### config.mk
export PLATFORM = ihp-sg13g2
export DESIGN_NAME = jtvigil_sndcmd
export DESIGN_NICKNAME = d
export VERILOG_FILES = /design/src/rtl/jtvigil_snd_pkg.sv /design/src/rtl/jtvigil_sndcmd_fifo.sv /design/src/rtl/jtvigil_sndcmd.sv
export SDC_FILE = /design/constraint.sdc
export NUM_CORES = 1
export LEC_CHECK = 0
export ABC_AREA = 1
export BUFFER_PORTS_ARGS = -buffer_cell sg13g2_buf_2
export CORE_AREA = 17 17 116 217
export DETAILED_ROUTE_END_ITERATION = 10
export DIE_AREA = 0 0 133 234
export GPL_TIMING_DRIVEN = 0
export PLACE_DENSITY = 0.71
export SYNTH_ARGS = -nofsm -noshare
export SYNTH_HDL_FRONTEND = slang
export SYNTH_HIERARCHICAL = 1
export SYNTH_SLANG_ARGS = --single-unit
### constraint.sdc
create_clock -name clk -period 1.4 [get_ports clk]
set_input_delay 0.21 -clock clk [delete_from_list [all_inputs] [get_ports clk]]
set_output_delay 0.21 -clock clk [all_outputs]
set_load 0.03 [all_outputs]
### src/rtl/jtvigil_snd_pkg.sv
// Shared constants for the sound command buffer: FSM encoding, status bit
// positions and default sizes.
package jtvigil_snd_pkg;

    localparam int AW_DEFAULT   = 3;
    localparam int TO_W_DEFAULT = 16;

    typedef logic [1:0] state_t;

    localparam state_t ST_IDLE = 2'd0;
    localparam state_t ST_SEND = 2'd1;
    localparam state_t ST_WAIT = 2'd2;

    // Bit positions inside the optional status byte
    localparam int STB_OVF     = 7;
    localparam int STB_TIMEOUT = 6;
    localparam int STB_FULL    = 5;
    localparam int STB_EMPTY   = 4;
    localparam int STB_CNT_LSB = 0;
    localparam int STB_CNT_W   = 4;

endpackage

### src/rtl/jtvigil_sndcmd_fifo.sv
// Synchronous command FIFO: registered write, combinational read at rd_ptr,
// (AW+1)-bit occupancy. A push while full is accepted only alongside a pop.
module jtvigil_sndcmd_fifo #(
    parameter int AW = 3
) (
    input  logic          clk,
    input  logic          rst,
    input  logic          i_push,
    input  logic [7:0]    i_din,
    input  logic          i_pop,
    output logic [7:0]    o_dout,
    output logic          o_empty,
    output logic          o_full,
    output logic          o_drop,
    output logic [AW:0]   o_count
);

    localparam int          DEPTH  = 2 ** AW;
    localparam logic [AW:0] C_FULL = {1'b1, {AW{1'b0}}};

    logic [7:0]    r_mem [DEPTH];
    logic [AW-1:0] r_wr_ptr;
    logic [AW-1:0] r_rd_ptr;
    logic [AW:0]   r_count;

    logic w_empty;
    logic w_full;
    logic w_wr_en;
    logic w_rd_en;

    assign w_empty = (r_count == '0);
    assign w_full  = (r_count == C_FULL);
    assign w_rd_en = i_pop & ~w_empty;
    // A pop in the same cycle frees the slot, so a full FIFO still accepts
    assign w_wr_en = i_push & (~w_full | w_rd_en);

    always_ff @(posedge clk) begin
        if (w_wr_en) begin
            r_mem[r_wr_ptr] <= i_din;
        end
    end

    always_ff @(posedge clk) begin
        if (rst) begin
            r_wr_ptr <= '0;
            r_rd_ptr <= '0;
            r_count  <= '0;
        end else begin
            if (w_wr_en) begin
                r_wr_ptr <= r_wr_ptr + 1'b1;
            end
            if (w_rd_en) begin
                r_rd_ptr <= r_rd_ptr + 1'b1;
            end
            case ({w_wr_en, w_rd_en})
                2'b10:   r_count <= r_count + 1'b1;
                2'b01:   r_count <= r_count - 1'b1;
                default: r_count <= r_count;
            endcase
        end
    end

    assign o_dout  = r_mem[r_rd_ptr];
    assign o_empty = w_empty;
    assign o_full  = w_full;
    assign o_drop  = i_push & w_full & ~w_rd_en;
    assign o_count = r_count;

endmodule

### src/rtl/jtvigil_sndcmd.sv
// Sound command buffer: queues main-CPU writes and hands them to the sound
// latch one at a time, waiting for the sound CPU's IRQ-clear acknowledge.
// Optional status port/flag clearing with `define JTVIGIL_SNDCMD_STATUS_EN.
module jtvigil_sndcmd
    import jtvigil_snd_pkg::*;
#(
    parameter int AW   = AW_DEFAULT,
    parameter int TO_W = TO_W_DEFAULT
) (
    input  logic       clk,
    input  logic       rst,
    input  logic [7:0] main_dout,
    input  logic       main_wr,
    input  logic       snd_ack,
    output logic [7:0] latch_dout,
    output logic       latch_wr,
    output logic       fifo_empty,
    output logic       fifo_full,
    output logic       ovf,
    output logic       timeout
`ifdef JTVIGIL_SNDCMD_STATUS_EN
    ,
    input  logic       st_rd,
    output logic [7:0] st_dout
`endif
);

    // Last counter value before the limit: WAIT lasts 2**TO_W-1 cycles
    localparam logic [TO_W-1:0] C_TO_LAST = {{(TO_W-1){1'b1}}, 1'b0};

    state_t          r_state;
    logic [TO_W-1:0] r_cnt;
    logic            r_main_wr;
    logic [7:0]      r_latch_dout;
    logic            r_latch_wr;
    logic            r_ovf;
    logic            r_timeout;

    logic            w_push;
    logic            w_pop;
    logic [7:0]      w_rd_data;
    logic            w_empty;
    logic            w_full;
    logic            w_drop;
    logic [AW:0]     w_count;
    logic            w_to_hit;

    assign w_push   = main_wr & ~r_main_wr;
    assign w_pop    = (r_state == ST_IDLE) && (w_count != '0);
    assign w_to_hit = (r_state == ST_WAIT) && !snd_ack && (r_cnt == C_TO_LAST);

    jtvigil_sndcmd_fifo #(
        .AW (AW)
    ) u_fifo (
        .clk     (clk),
        .rst     (rst),
        .i_push  (w_push),
        .i_din   (main_dout),
        .i_pop   (w_pop),
        .o_dout  (w_rd_data),
        .o_empty (w_empty),
        .o_full  (w_full),
        .o_drop  (w_drop),
        .o_count (w_count)
    );

    always_ff @(posedge clk) begin
        if (rst) begin
            r_state      <= ST_IDLE;
            r_cnt        <= '0;
            r_main_wr    <= 1'b0;
            r_latch_dout <= 8'h00;
            r_latch_wr   <= 1'b0;
        end else begin
            r_main_wr  <= main_wr;
            r_latch_wr <= 1'b0;
            case (r_state)
                ST_IDLE: begin
                    if (w_pop) begin
                        r_latch_dout <= w_rd_data;
                        r_latch_wr   <= 1'b1;
                        r_state      <= ST_SEND;
                    end
                end
                ST_SEND: begin
                    r_cnt   <= '0;
                    r_state <= ST_WAIT;
                end
                ST_WAIT: begin
                    r_cnt <= r_cnt + 1'b1;
                    if (snd_ack || w_to_hit) begin
                        r_state <= ST_IDLE;
                    end
                end
                default: r_state <= ST_IDLE;
            endcase
        end
    end

    // Sticky flags; a new event in the same cycle as a status read wins
    always_ff @(posedge clk) begin
        if (rst) begin
            r_ovf     <= 1'b0;
            r_timeout <= 1'b0;
        end else begin
            if (w_drop) begin
                r_ovf <= 1'b1;
`ifdef JTVIGIL_SNDCMD_STATUS_EN
            end else if (st_rd) begin
                r_ovf <= 1'b0;
`endif
            end
            if (w_to_hit) begin
                r_timeout <= 1'b1;
`ifdef JTVIGIL_SNDCMD_STATUS_EN
            end else if (st_rd) begin
                r_timeout <= 1'b0;
`endif
            end
        end
    end

`ifdef JTVIGIL_SNDCMD_STATUS_EN
    always_comb begin
        st_dout                             = 8'h00;
        st_dout[STB_OVF]                    = r_ovf;
        st_dout[STB_TIMEOUT]                = r_timeout;
        st_dout[STB_FULL]                   = w_full;
        st_dout[STB_EMPTY]                  = w_empty;
        st_dout[STB_CNT_LSB +: STB_CNT_W]   = STB_CNT_W'(w_count);
    end
`endif

    assign latch_dout = r_latch_dout;
    assign latch_wr   = r_latch_wr;
    assign fifo_empty = w_empty;
    assign fifo_full  = w_full;
    assign ovf        = r_ovf;
    assign timeout    = r_timeout;

endmodule

==> flow_summary.json, run 1 <==
{
  "status": "finished with violations",
  "violations": "fanout limit, setup timing",
  "vias": 5235,
  "die_height_um": 234,
  "irDropWorstVdd_mv": 6.66,
  "worstHoldStart": "main_wr",
  "criticalPathCategory": "reg -> reg",
  "synthCells": 605,
  "syn2layout_area_growth_pct": 38.5,
  "yosysSeqAreaShare_pct": 54.9,
  "antenna_cells": 0,
  "skew_ns": 0.00451,
  "fin_cells": 849,
  "layout_common_cells": "tiehi, dfrbpq_1, o21ai_1",
  "die_w_um": 133,
  "coreArea_um2": 19300,
  "finalSetupViolCount": 67,
  "clk_latency_ns": 0.30,
  "die_area_um2": 31100,
  "crit_chain": "nor2_2 -> nand2_2 -> buf_8 -> buf_16 -> inv_8 -> buf_2 -> nand3_1 -> nor2_2 -> a21oi_2 -> o21ai_1 -> buf_1 -> nand3_1 -> nand2_1 -> nor2b_2",
  "drv_fanout": 1,
  "gp_congestion": 0.466,
  "routed_wl_um": 23300,
  "layout_commonest_cell": "tiehi",
  "fin_util_pct": 68.4,
  "powerDensity_nw_per_um2": 836,
  "n_tap_cell": 0,
  "critical-path-max-stage-delay_ns": 0.22,
  "grt_overflow": 0,
  "p_leak_nw": 496,
  "globalRouteTotalUtil_pct": 9.84,
  "fin_crit_ns": 1.55,
  "reg2regPathDepth": 14,
  "post-place-cells": 760,
  "slew_viol_final": 0,
  "grt_max_degree": 17,
  "clockBufferDepth": 2,
  "hold_viol_final": 0,
  "start_util_pct": 49.4,
  "grt_pass1_vias": 4690,
  "r2r_start": "r_state[0]",
  "syn_avg_cell_area_um2": 15.8,
  "hold_path_class": "in -> reg",
  "drc_errors": 0,
  "synth_warnings": 4,
  "period_share_pct": 111,
  "row_count": 52,
  "via_per_inst": 6.17,
  "cts_root_buffer": "buf_8",
  "drtIter0Drc": 490,
  "dpl.hpwl_um": 15600,
  "nets": 848,
  "start_kind": "flip-flop",
  "arrival_ns": 1.74,
  "cts_hold_buf": 0,
  "startpoint": "r_state[0]",
  "synth_cell_type_count": 31,
  "cp_max_fo": 4,
  "rsz0062_at_grt": "yes",
  "max_slew_margin_pct": 90.6,
  "port_buffers": 24,
  "cts_tree": "built",
  "wl_per_cell_um": 27.5,
  "io_pins": 25,
  "cp.required_ns": 1.59,
  "cts_made_buffers": 17,
  "htree_levels": 4,
  "grt_first_pass_wirelength_um": 32900,
  "drtAntennaViolNets": 0,
  "clock-sinks": 107,
  "cap_violations": 0,
  "tightest_slew_ns": 0.235,
  "ys_ff_latch": 107,
  "fmaxAchievable_mhz": 646,
  "worst_setup_path_end_kind": "flip-flop",
  "drtPass1Iterations": 4,
  "antenna_found_initial": 0,
  "slowest_stage": "dfrbpq_1",
  "holdPathStages": 3,
  "syn_area_um2": 9550,
  "clk_pin_slew_ns": 0.03,
  "drive_gt1_share_pct": 22.7,
  "timing.final.ws_setup_ns": -0.148
}
==> worst paths after layout <==
check	end	slack [ns]
max	u_fifo/o_count[3]	-0.15
min	r_main_wr	0.08
max reg2reg	u_fifo/o_count[3]	-0.15
min reg2reg	timeout	0.28
==> synth_stat cells <==
library cell | n | area, um2
nand4_1 | 3 | 32.7
nand2b_2 | 2 | 29.0
nand2_2 | 10 | 109
nor2_2 | 5 | 54.4
nor2_1 | 50 | 363
a21oi_2 | 1 | 14.5
dfrbpq_1 | 107 | 5240
xnor2_1 | 3 | 43.5
nor3_2 | 8 | 131
inv_1 | 75 | 408
and3_1 | 1 | 12.7
nor4_1 | 2 | 21.8
nor3_1 | 9 | 81.6
nor4_2 | 1 | 21.8
a21oi_1 | 72 | 653
nand2_1 | 95 | 689
nor2b_2 | 4 | 50.8
or4_1 | 1 | 14.5
buf_2 | 1 | 9.07
tiehi | 2 | 14.5
nand3_1 | 8 | 72.6
buf_8 | 9 | 212
a221oi_1 | 4 | 58.1
nand2b_1 | 9 | 81.6
a22oi_1 | 18 | 195
nor2b_1 | 5 | 45.4
inv_4 | 1 | 10.9
o21ai_1 | 82 | 744
buf_1 | 15 | 109
buf_4 | 1 | 14.5
and2_2 | 1 | 10.9
==> power breakdown <==
part | internal, W | switching, W | total [W]
logic | 0.00132 | 0.00176 | 0.00308
clock network | 0.00180 | 0.000922 | 0.00272
registers | 0.00501 | 0.000250 | 0.00526
total | 0.00813 | 0.00293 | 0.0111
==> per-layer routing <==
layer / up-vias / wire length (um) / track usage, %
Metal1: 2464 / - / -
Metal2: 2357 / 12400 / 28.9
Metal3: 406 / 7150 / 10.5
Metal4: 8 / 3800 / 2.55
Metal5: - / 11 / 0
==> state kept, by name (all words and copies together), names as in the netlist, named ones only <==
register         cells
u_fifo/o_count       4
u_fifo/r_rd_ptr      3
latch_dout           8
latch_wr             1
r_main_wr            1
u_fifo/r_mem        64
u_fifo/r_wr_ptr      3
ovf                  1
r_state              2
r_cnt               16
timeout              1
==> area by class of cell <==
class / instances / area [um2]
clock buffer: 27 / 822
clock inverter: 5 / 27.2
timing repair buffer: 108 / 1660
tie: 107 / 777
sequential: 107 / 5250
multi-input combinational: 394 / 3770
buffer: 25 / 479
inverter: 76 / 437
fill: 874 / 6110
==> worst max-delay path, delay by kind of cell, from the launching register on <==
family | cells | cell delay (ns)
buffers and inverters | 5 | 0.35
AOI/OAI and AO/OA | 2 | 0.23
DFF | 1 | 0.22
and+or+nand+nor | 7 | 0.62
==> timing repair <==
item	CTS	global route
pin swaps	17	23
setup buffers	48	17
resized for setup	118	49
setup endpoints to repair	86	80
==> cell families after synthesis <==
family / count (synthesis) / share of synthesized area [%]
AOI/OAI and AO/OA: 177 / 17.4
xor gates and xnor gates: 3 / 0.456
buffers and inverters: 102 / 8.00
DFF: 107 / 54.9
other: 2 / 0.152
and+or+nand+nor: 214 / 19.1
==> per-stage QoR <==
step                power [W]  hold WS [ns]  TNS (ns)  area [um2]  worst slack (ns)
global placement      0.00733         0.272    -16.70       10600            -0.325
finish                 0.0111        0.0777     -3.62       13200            -0.148
CTS                    0.0107        0.0640     -3.60       12800           -0.0886
floorplan             0.00675         0.257         0       10300           0.00723
global route           0.0115        0.0486     -9.83       13200            -0.217
detailed placement    0.00749         0.278    -53.51       10700            -0.872
No activity file was read; power rests on OpenSTA's default activity.
==> inputs of run 2 (changes only) <==
--- a/config.mk
+++ b/config.mk
@@ -7,11 +7,11 @@
 export LEC_CHECK = 0
 export ABC_AREA = 1
 export BUFFER_PORTS_ARGS = -buffer_cell sg13g2_buf_2
-export CORE_AREA = 17 17 116 217
+export CORE_AREA = 17 17 112 208
 export DETAILED_ROUTE_END_ITERATION = 10
-export DIE_AREA = 0 0 133 234
+export DIE_AREA = 0 0 129 225
 export GPL_TIMING_DRIVEN = 0
-export PLACE_DENSITY = 0.71
+export PLACE_DENSITY = 0.77
 export SYNTH_ARGS = -nofsm -noshare
 export SYNTH_HDL_FRONTEND = slang
 export SYNTH_HIERARCHICAL = 1
==> flow_summary.json, run 2 (synthesis results as in run 1) <==
{
  "powerDensity_nw_per_um2": 829,
  "globalRouteTotalUtil_pct": 10.5,
  "wl_per_cell_um": 27.4,
  "dpl.hpwl_um": 15200,
  "p_leak_nw": 417,
  "max_slew_margin_pct": 91.3,
  "criticalPathCategory": "reg -> reg",
  "gp_congestion": 0.466,
  "grt_overflow": 0,
  "violations": "fanout limit, setup timing",
  "metal2_usage_pct": 30.5,
  "cts_hold_buf": 0,
  "status": "finished with violations",
  "fin_util_pct": 73.2,
  "hold_path_class": "in -> reg",
  "die_w_um": 129,
  "fin_crit_ns": 1.57,
  "slew_viol_final": 0,
  "cts_made_buffers": 17,
  "skew_ns": 0.00473,
  "r2r_start": "r_state[0]",
  "cap_violations": 0,
  "cts_root_buffer": "buf_8",
  "timing.final.ws_setup_ns": -0.175,
  "finalSetupViolCount": 69,
  "clk_latency_ns": 0.30,
  "holdPathEnd": "r_main_wr",
  "clockBufferDepth": 2,
  "worst_setup_path_end_kind": "flip-flop",
  "grt_pass1_vias": 4723,
  "die_height_um": 225,
  "irDropWorstVdd_mv": 11.3,
  "layout_common_cells": "tiehi, dfrbpq_1, o21ai_1",
  "cp.required_ns": 1.56,
  "io_pins": 25,
  "timing.rr.end": "u_fifo/r_mem[5][1]",
  "vias": 5189,
  "drtPass1Iterations": 5,
  "n_tap_cell": 0,
  "rrSetupSlack_ns": -0.17,
  "row_count": 50,
  "total_power_w": 0.0108,
  "wl_metal4_um": 2820,
  "cts_tree": "built",
  "antenna_cells": 0,
  "layout_commonest_cell": "tiehi",
  "drtAntennaViolNets": 0,
  "hold_viol_final": 0,
  "arrival_ns": 1.73,
  "drv_fanout": 1,
  "reg2regPathDepth": 14,
  "start_util_pct": 53.4,
  "grt_first_pass_wirelength_um": 33000,
  "tightest_slew_ns": 0.219,
  "drive_gt1_share_pct": 22.9,
  "holdPathStages": 3,
  "port_buffers": 24,
  "die_area_um2": 29000,
  "grt_max_degree": 17,
  "fmaxAchievable_mhz": 635,
  "rsz0062_at_grt": "yes",
  "via_per_inst": 6.20,
  "clk_pin_slew_ns": 0.03,
  "syn2layout_area_growth_pct": 36.9,
  "nets": 836,
  "drc_errors": 0,
  "htree_levels": 4,
  "wl_metal2_um": 13000,
  "use_metal4_pct": 2.09,
  "worstHoldStart": "main_wr",
  "top_register": "u_fifo/r_mem",
  "grt-busiest-layer": "Metal2",
  "start_kind": "flip-flop",
  "routed_wl_um": 22900,
  "place_ws_ns": -0.884,
  "largest_reg_flops": 64,
  "drtIter0Drc": 483,
  "antenna_found_initial": 0,
  "coreArea_um2": 17900,
  "use_metal3_pct": 11.4,
  "cp_max_fo": 8,
  "clock-sinks": 107,
  "wl_metal3_um": 7050,
  "period_share_pct": 112
}
==> run 2: worst max-delay path by stage <==
stage                            from            endpoint  slack [ns]  cells after the start
CTS                 u_fifo/o_count[0]  u_fifo/r_mem[7][2]       -0.14                     13
global placement    u_fifo/o_count[0]  u_fifo/r_mem[4][6]       -0.36                     11
detailed placement  u_fifo/o_count[0]  u_fifo/r_mem[4][7]       -0.88                     14
global route        u_fifo/o_count[0]  u_fifo/r_mem[5][1]       -0.23                     14
floorplan           u_fifo/o_count[0]  u_fifo/r_wr_ptr[2]       0.007                     11
finish                     r_state[0]  u_fifo/r_mem[5][1]       -0.17                     14
==> run 2: critical path: stages, from the launching register on <==
cell and delay [ns]:
dfrbpq_2 0.20, nor2_2 0.08, nand2_2 0.14, buf_16 0.12
inv_8 0.02, nand2b_2 0.07, and2_2 0.12, nand2_2 0.08
buf_4 0.10, nor3_2 0.09, buf_8 0.11, buf_16 0.07
buf_16 0.07, nor2_2 0.04, a21oi_1 0.11
==> run 2: power by group <==
part | internal, W | switching [W]
combinational | 0.00115 | 0.00173
clock | 0.00180 | 0.000919
sequential | 0.00501 | 0.000235
==> run 2: final cells by class <==
class	count	area [um2]
plain buffers	25	494
clock inverters	5	27.2
repair buffers	96	1510
tie cells	107	777
inverters	76	437
clock buffers	27	822
multi-input cells	394	3760
flip-flops and latches	107	5250
fillers	737	4790
==> run 2: per-layer routing <==
layer / part of all wire [%] / vias to the layer above
Metal1: - / 2433
Metal2: 57 / 2383
Metal3: 31 / 365
Metal4: 12 / 8
Metal5: 0.20 / -
==> run 2: metrics by stage <==
step	setup TNS [ns]	area [um2]	hold slack, ns	cells
2_1_floorplan	0	10300	0.257	710
4_1_cts	-5.60	12700	0.0541	828
5_1_grt	-8.84	13100	0.0612	837
6_report	-3.50	13100	0.0722	837
3_5_place_dp	-51.16	10700	0.277	760
3_3_place_gp	-17.51	10600	0.271	734
==> run 2: what timing repair did <==
action                                  4_1_cts  5_1_grt
gates resized for setup                     112       50
hold endpoints to repair                      0        0
pin swaps                                    22       22
setup buffers                                38       10
endpoints found under the setup margin       86       81
==> inputs of run 3 (changes only) <==
==> constraint.sdc (replaced) <==
create_clock -name clk -period 1.4 [get_ports clk]
set_input_delay 0.07 -clock clk [delete_from_list [all_inputs] [get_ports clk]]
set_output_delay 0.07 -clock clk [all_outputs]
set_load 0.03 [all_outputs]
==> flow_summary.json, run 3 (synthesis results as in run 1) <==
{
  "total_power_w": 0.0107,
  "layout_common_cells": "tiehi, dfrbpq_1, o21ai_1",
  "period_share_pct": 105,
  "hold_viol_final": 0,
  "drtAntennaViolNets": 0,
  "wl_per_cell_um": 27.1,
  "p_switching_w": 0.00283,
  "arrival_ns": 1.63,
  "row_count": 50,
  "timing.final.ws_setup_ns": -0.0648,
  "drtIter0Drc": 523,
  "cts_tree": "built",
  "skew_ns": 0.00709,
  "rsz0062_at_grt": "yes",
  "clk_latency_ns": 0.30,
  "cp_max_fo": 8,
  "clockBufferDepth": 2,
  "drtPass1Iterations": 5,
  "fmaxAchievable_mhz": 683,
  "syn2layout_area_growth_pct": 37.6,
  "drv_fanout": 1,
  "status": "finished with violations",
  "worst_setup_path_end_kind": "flip-flop",
  "die_height_um": 225,
  "coreArea_um2": 17900,
  "antenna_cells": 0,
  "wl_metal2_um": 12400,
  "cp.required_ns": 1.56,
  "grt_pass1_vias": 4788,
  "fin_cells": 842,
  "fin_crit_ns": 1.46,
  "die_area_um2": 29000,
  "grt_max_degree": 17,
  "routed_wl_um": 22800,
  "tightest_slew_ns": 0.221,
  "irDropWorstVdd_mv": 11.7,
  "clk_pin_slew_ns": 0.03,
  "n_tap_cell": 0,
  "drive_gt1_share_pct": 21.7,
  "gp_congestion": 0.466,
  "hold_path_class": "in -> reg",
  "start_util_pct": 53.4,
  "nets": 841,
  "p_leak_nw": 417,
  "wl_metal3_um": 7050,
  "seqPwrFrac_pct": 48.8,
  "timing.setup.tns_ns": -0.571,
  "htree_levels": 4,
  "finalSetupViolCount": 21,
  "via_per_inst": 6.21,
  "max_slew_margin_pct": 91.2,
  "powerDensity_nw_per_um2": 816,
  "criticalPathCategory": "reg -> reg",
  "die_w_um": 129,
  "wl_metal4_um": 3360,
  "p_sw_share_pct": 26.4,
  "port_buffers": 24,
  "combPwrFrac_pct": 25.7,
  "globalRouteTotalUtil_pct": 10.6,
  "start_kind": "flip-flop",
  "grt_overflow": 0,
  "drc_errors": 0,
  "p_int_w": 0.00789,
  "violations": "fanout limit, setup timing",
  "cts_root_buffer": "buf_8",
  "grt_first_pass_wirelength_um": 33200,
  "slew_viol_final": 0,
  "largest_reg_flops": 64,
  "antenna_found_initial": 0,
  "p_clk_share_pct": 25.4,
  "post-place-cells": 760,
  "dpl.hpwl_um": 15200,
  "vias": 5230,
  "clock-sinks": 107,
  "cap_violations": 0,
  "top_register": "u_fifo/r_mem",
  "layout_commonest_cell": "tiehi",
  "cts_made_buffers": 17,
  "io_pins": 25
}
==> run 3: cell count changes in the layout (fill, tap and decap cells not counted), sizes merged <==
| cell | change |
|---|---|
| dlygate4sd3 | +10 |
| buf | -5 |
==> run 3: final timing paths <==
path                             end  depth (start not counted)                from  slack [ns]
setup / recovery  u_fifo/r_mem[3][1]                         12   u_fifo/o_count[3]       -0.06
hold / removal              r_cnt[3]                          3                 rst        0.05
setup reg to reg  u_fifo/r_mem[3][1]                         12   u_fifo/o_count[3]       -0.06
hold reg to reg            flip-flop                          1  u_fifo/r_rd_ptr[2]        0.28
==> run 3: through the flow <==
step	setup slack [ns]	area (um2)	hold slack, ns	util, %
after floorplan	0.00723	10300	0.126	-
after global placement	-0.358	10600	0.235	59.1
after detailed placement	-0.884	10700	0.235	60.1
after CTS	-0.141	12800	0.0349	71.9
after global routing	-0.180	13100	0.0352	73.5
final	-0.0648	13100	0.0533	73.5
==> run 3: final cells by class <==
class / instances / area (um2)
tie: 107 / 777
clock inverter: 5 / 27.2
inverter: 76 / 435
timing repair buffer: 101 / 1600
clock buffer: 27 / 822
multi-input combinational: 394 / 3740
buffer: 25 / 495
fill: 728 / 4730
sequential: 107 / 5250
==> run 3: metal layers <==
metal	part of all wire, %	GRT usage [%]	vias to the layer above
Metal2	54	30.2	2370
Metal4	15	2.40	4
Metal5	0.044	0	-
Metal3	31	11.7	415
Metal1	-	-	2441
==> run 3: power groups by stage <==
stage / registers (W) / logic (W) / clock network [W]
after global placement: 0.00526 / 0.00208 / 0
after global routing: 0.00527 / 0.00303 / 0.00285
after detailed placement: 0.00527 / 0.00222 / 0
final: 0.00523 / 0.00276 / 0.00273
after floorplan: 0.00529 / 0.00145 / 0
after CTS: 0.00522 / 0.00267 / 0.00274
==> run 3: repair_timing <==
action                                  4_1_cts  5_1_grt
setup buffers                                38        5
hold buffers                                 10        0
gates resized for setup                     112       43
pin swaps                                    22       26
endpoints found under the hold margin        27        0
endpoints found under the setup margin       86       80
==> run 3: worst max-delay path, cell delays in order, from the launching register on <==
cell and delay (ns):
dfrbpq_2 0.19, or4_1 0.10, nand2_2 0.08, buf_8 0.10
inv_8 0.02, nand2b_2 0.07, and2_2 0.12, nand2_2 0.10
nor2_2 0.14, nand2_2 0.11, buf_8 0.11, buf_16 0.08
o21ai_1 0.10
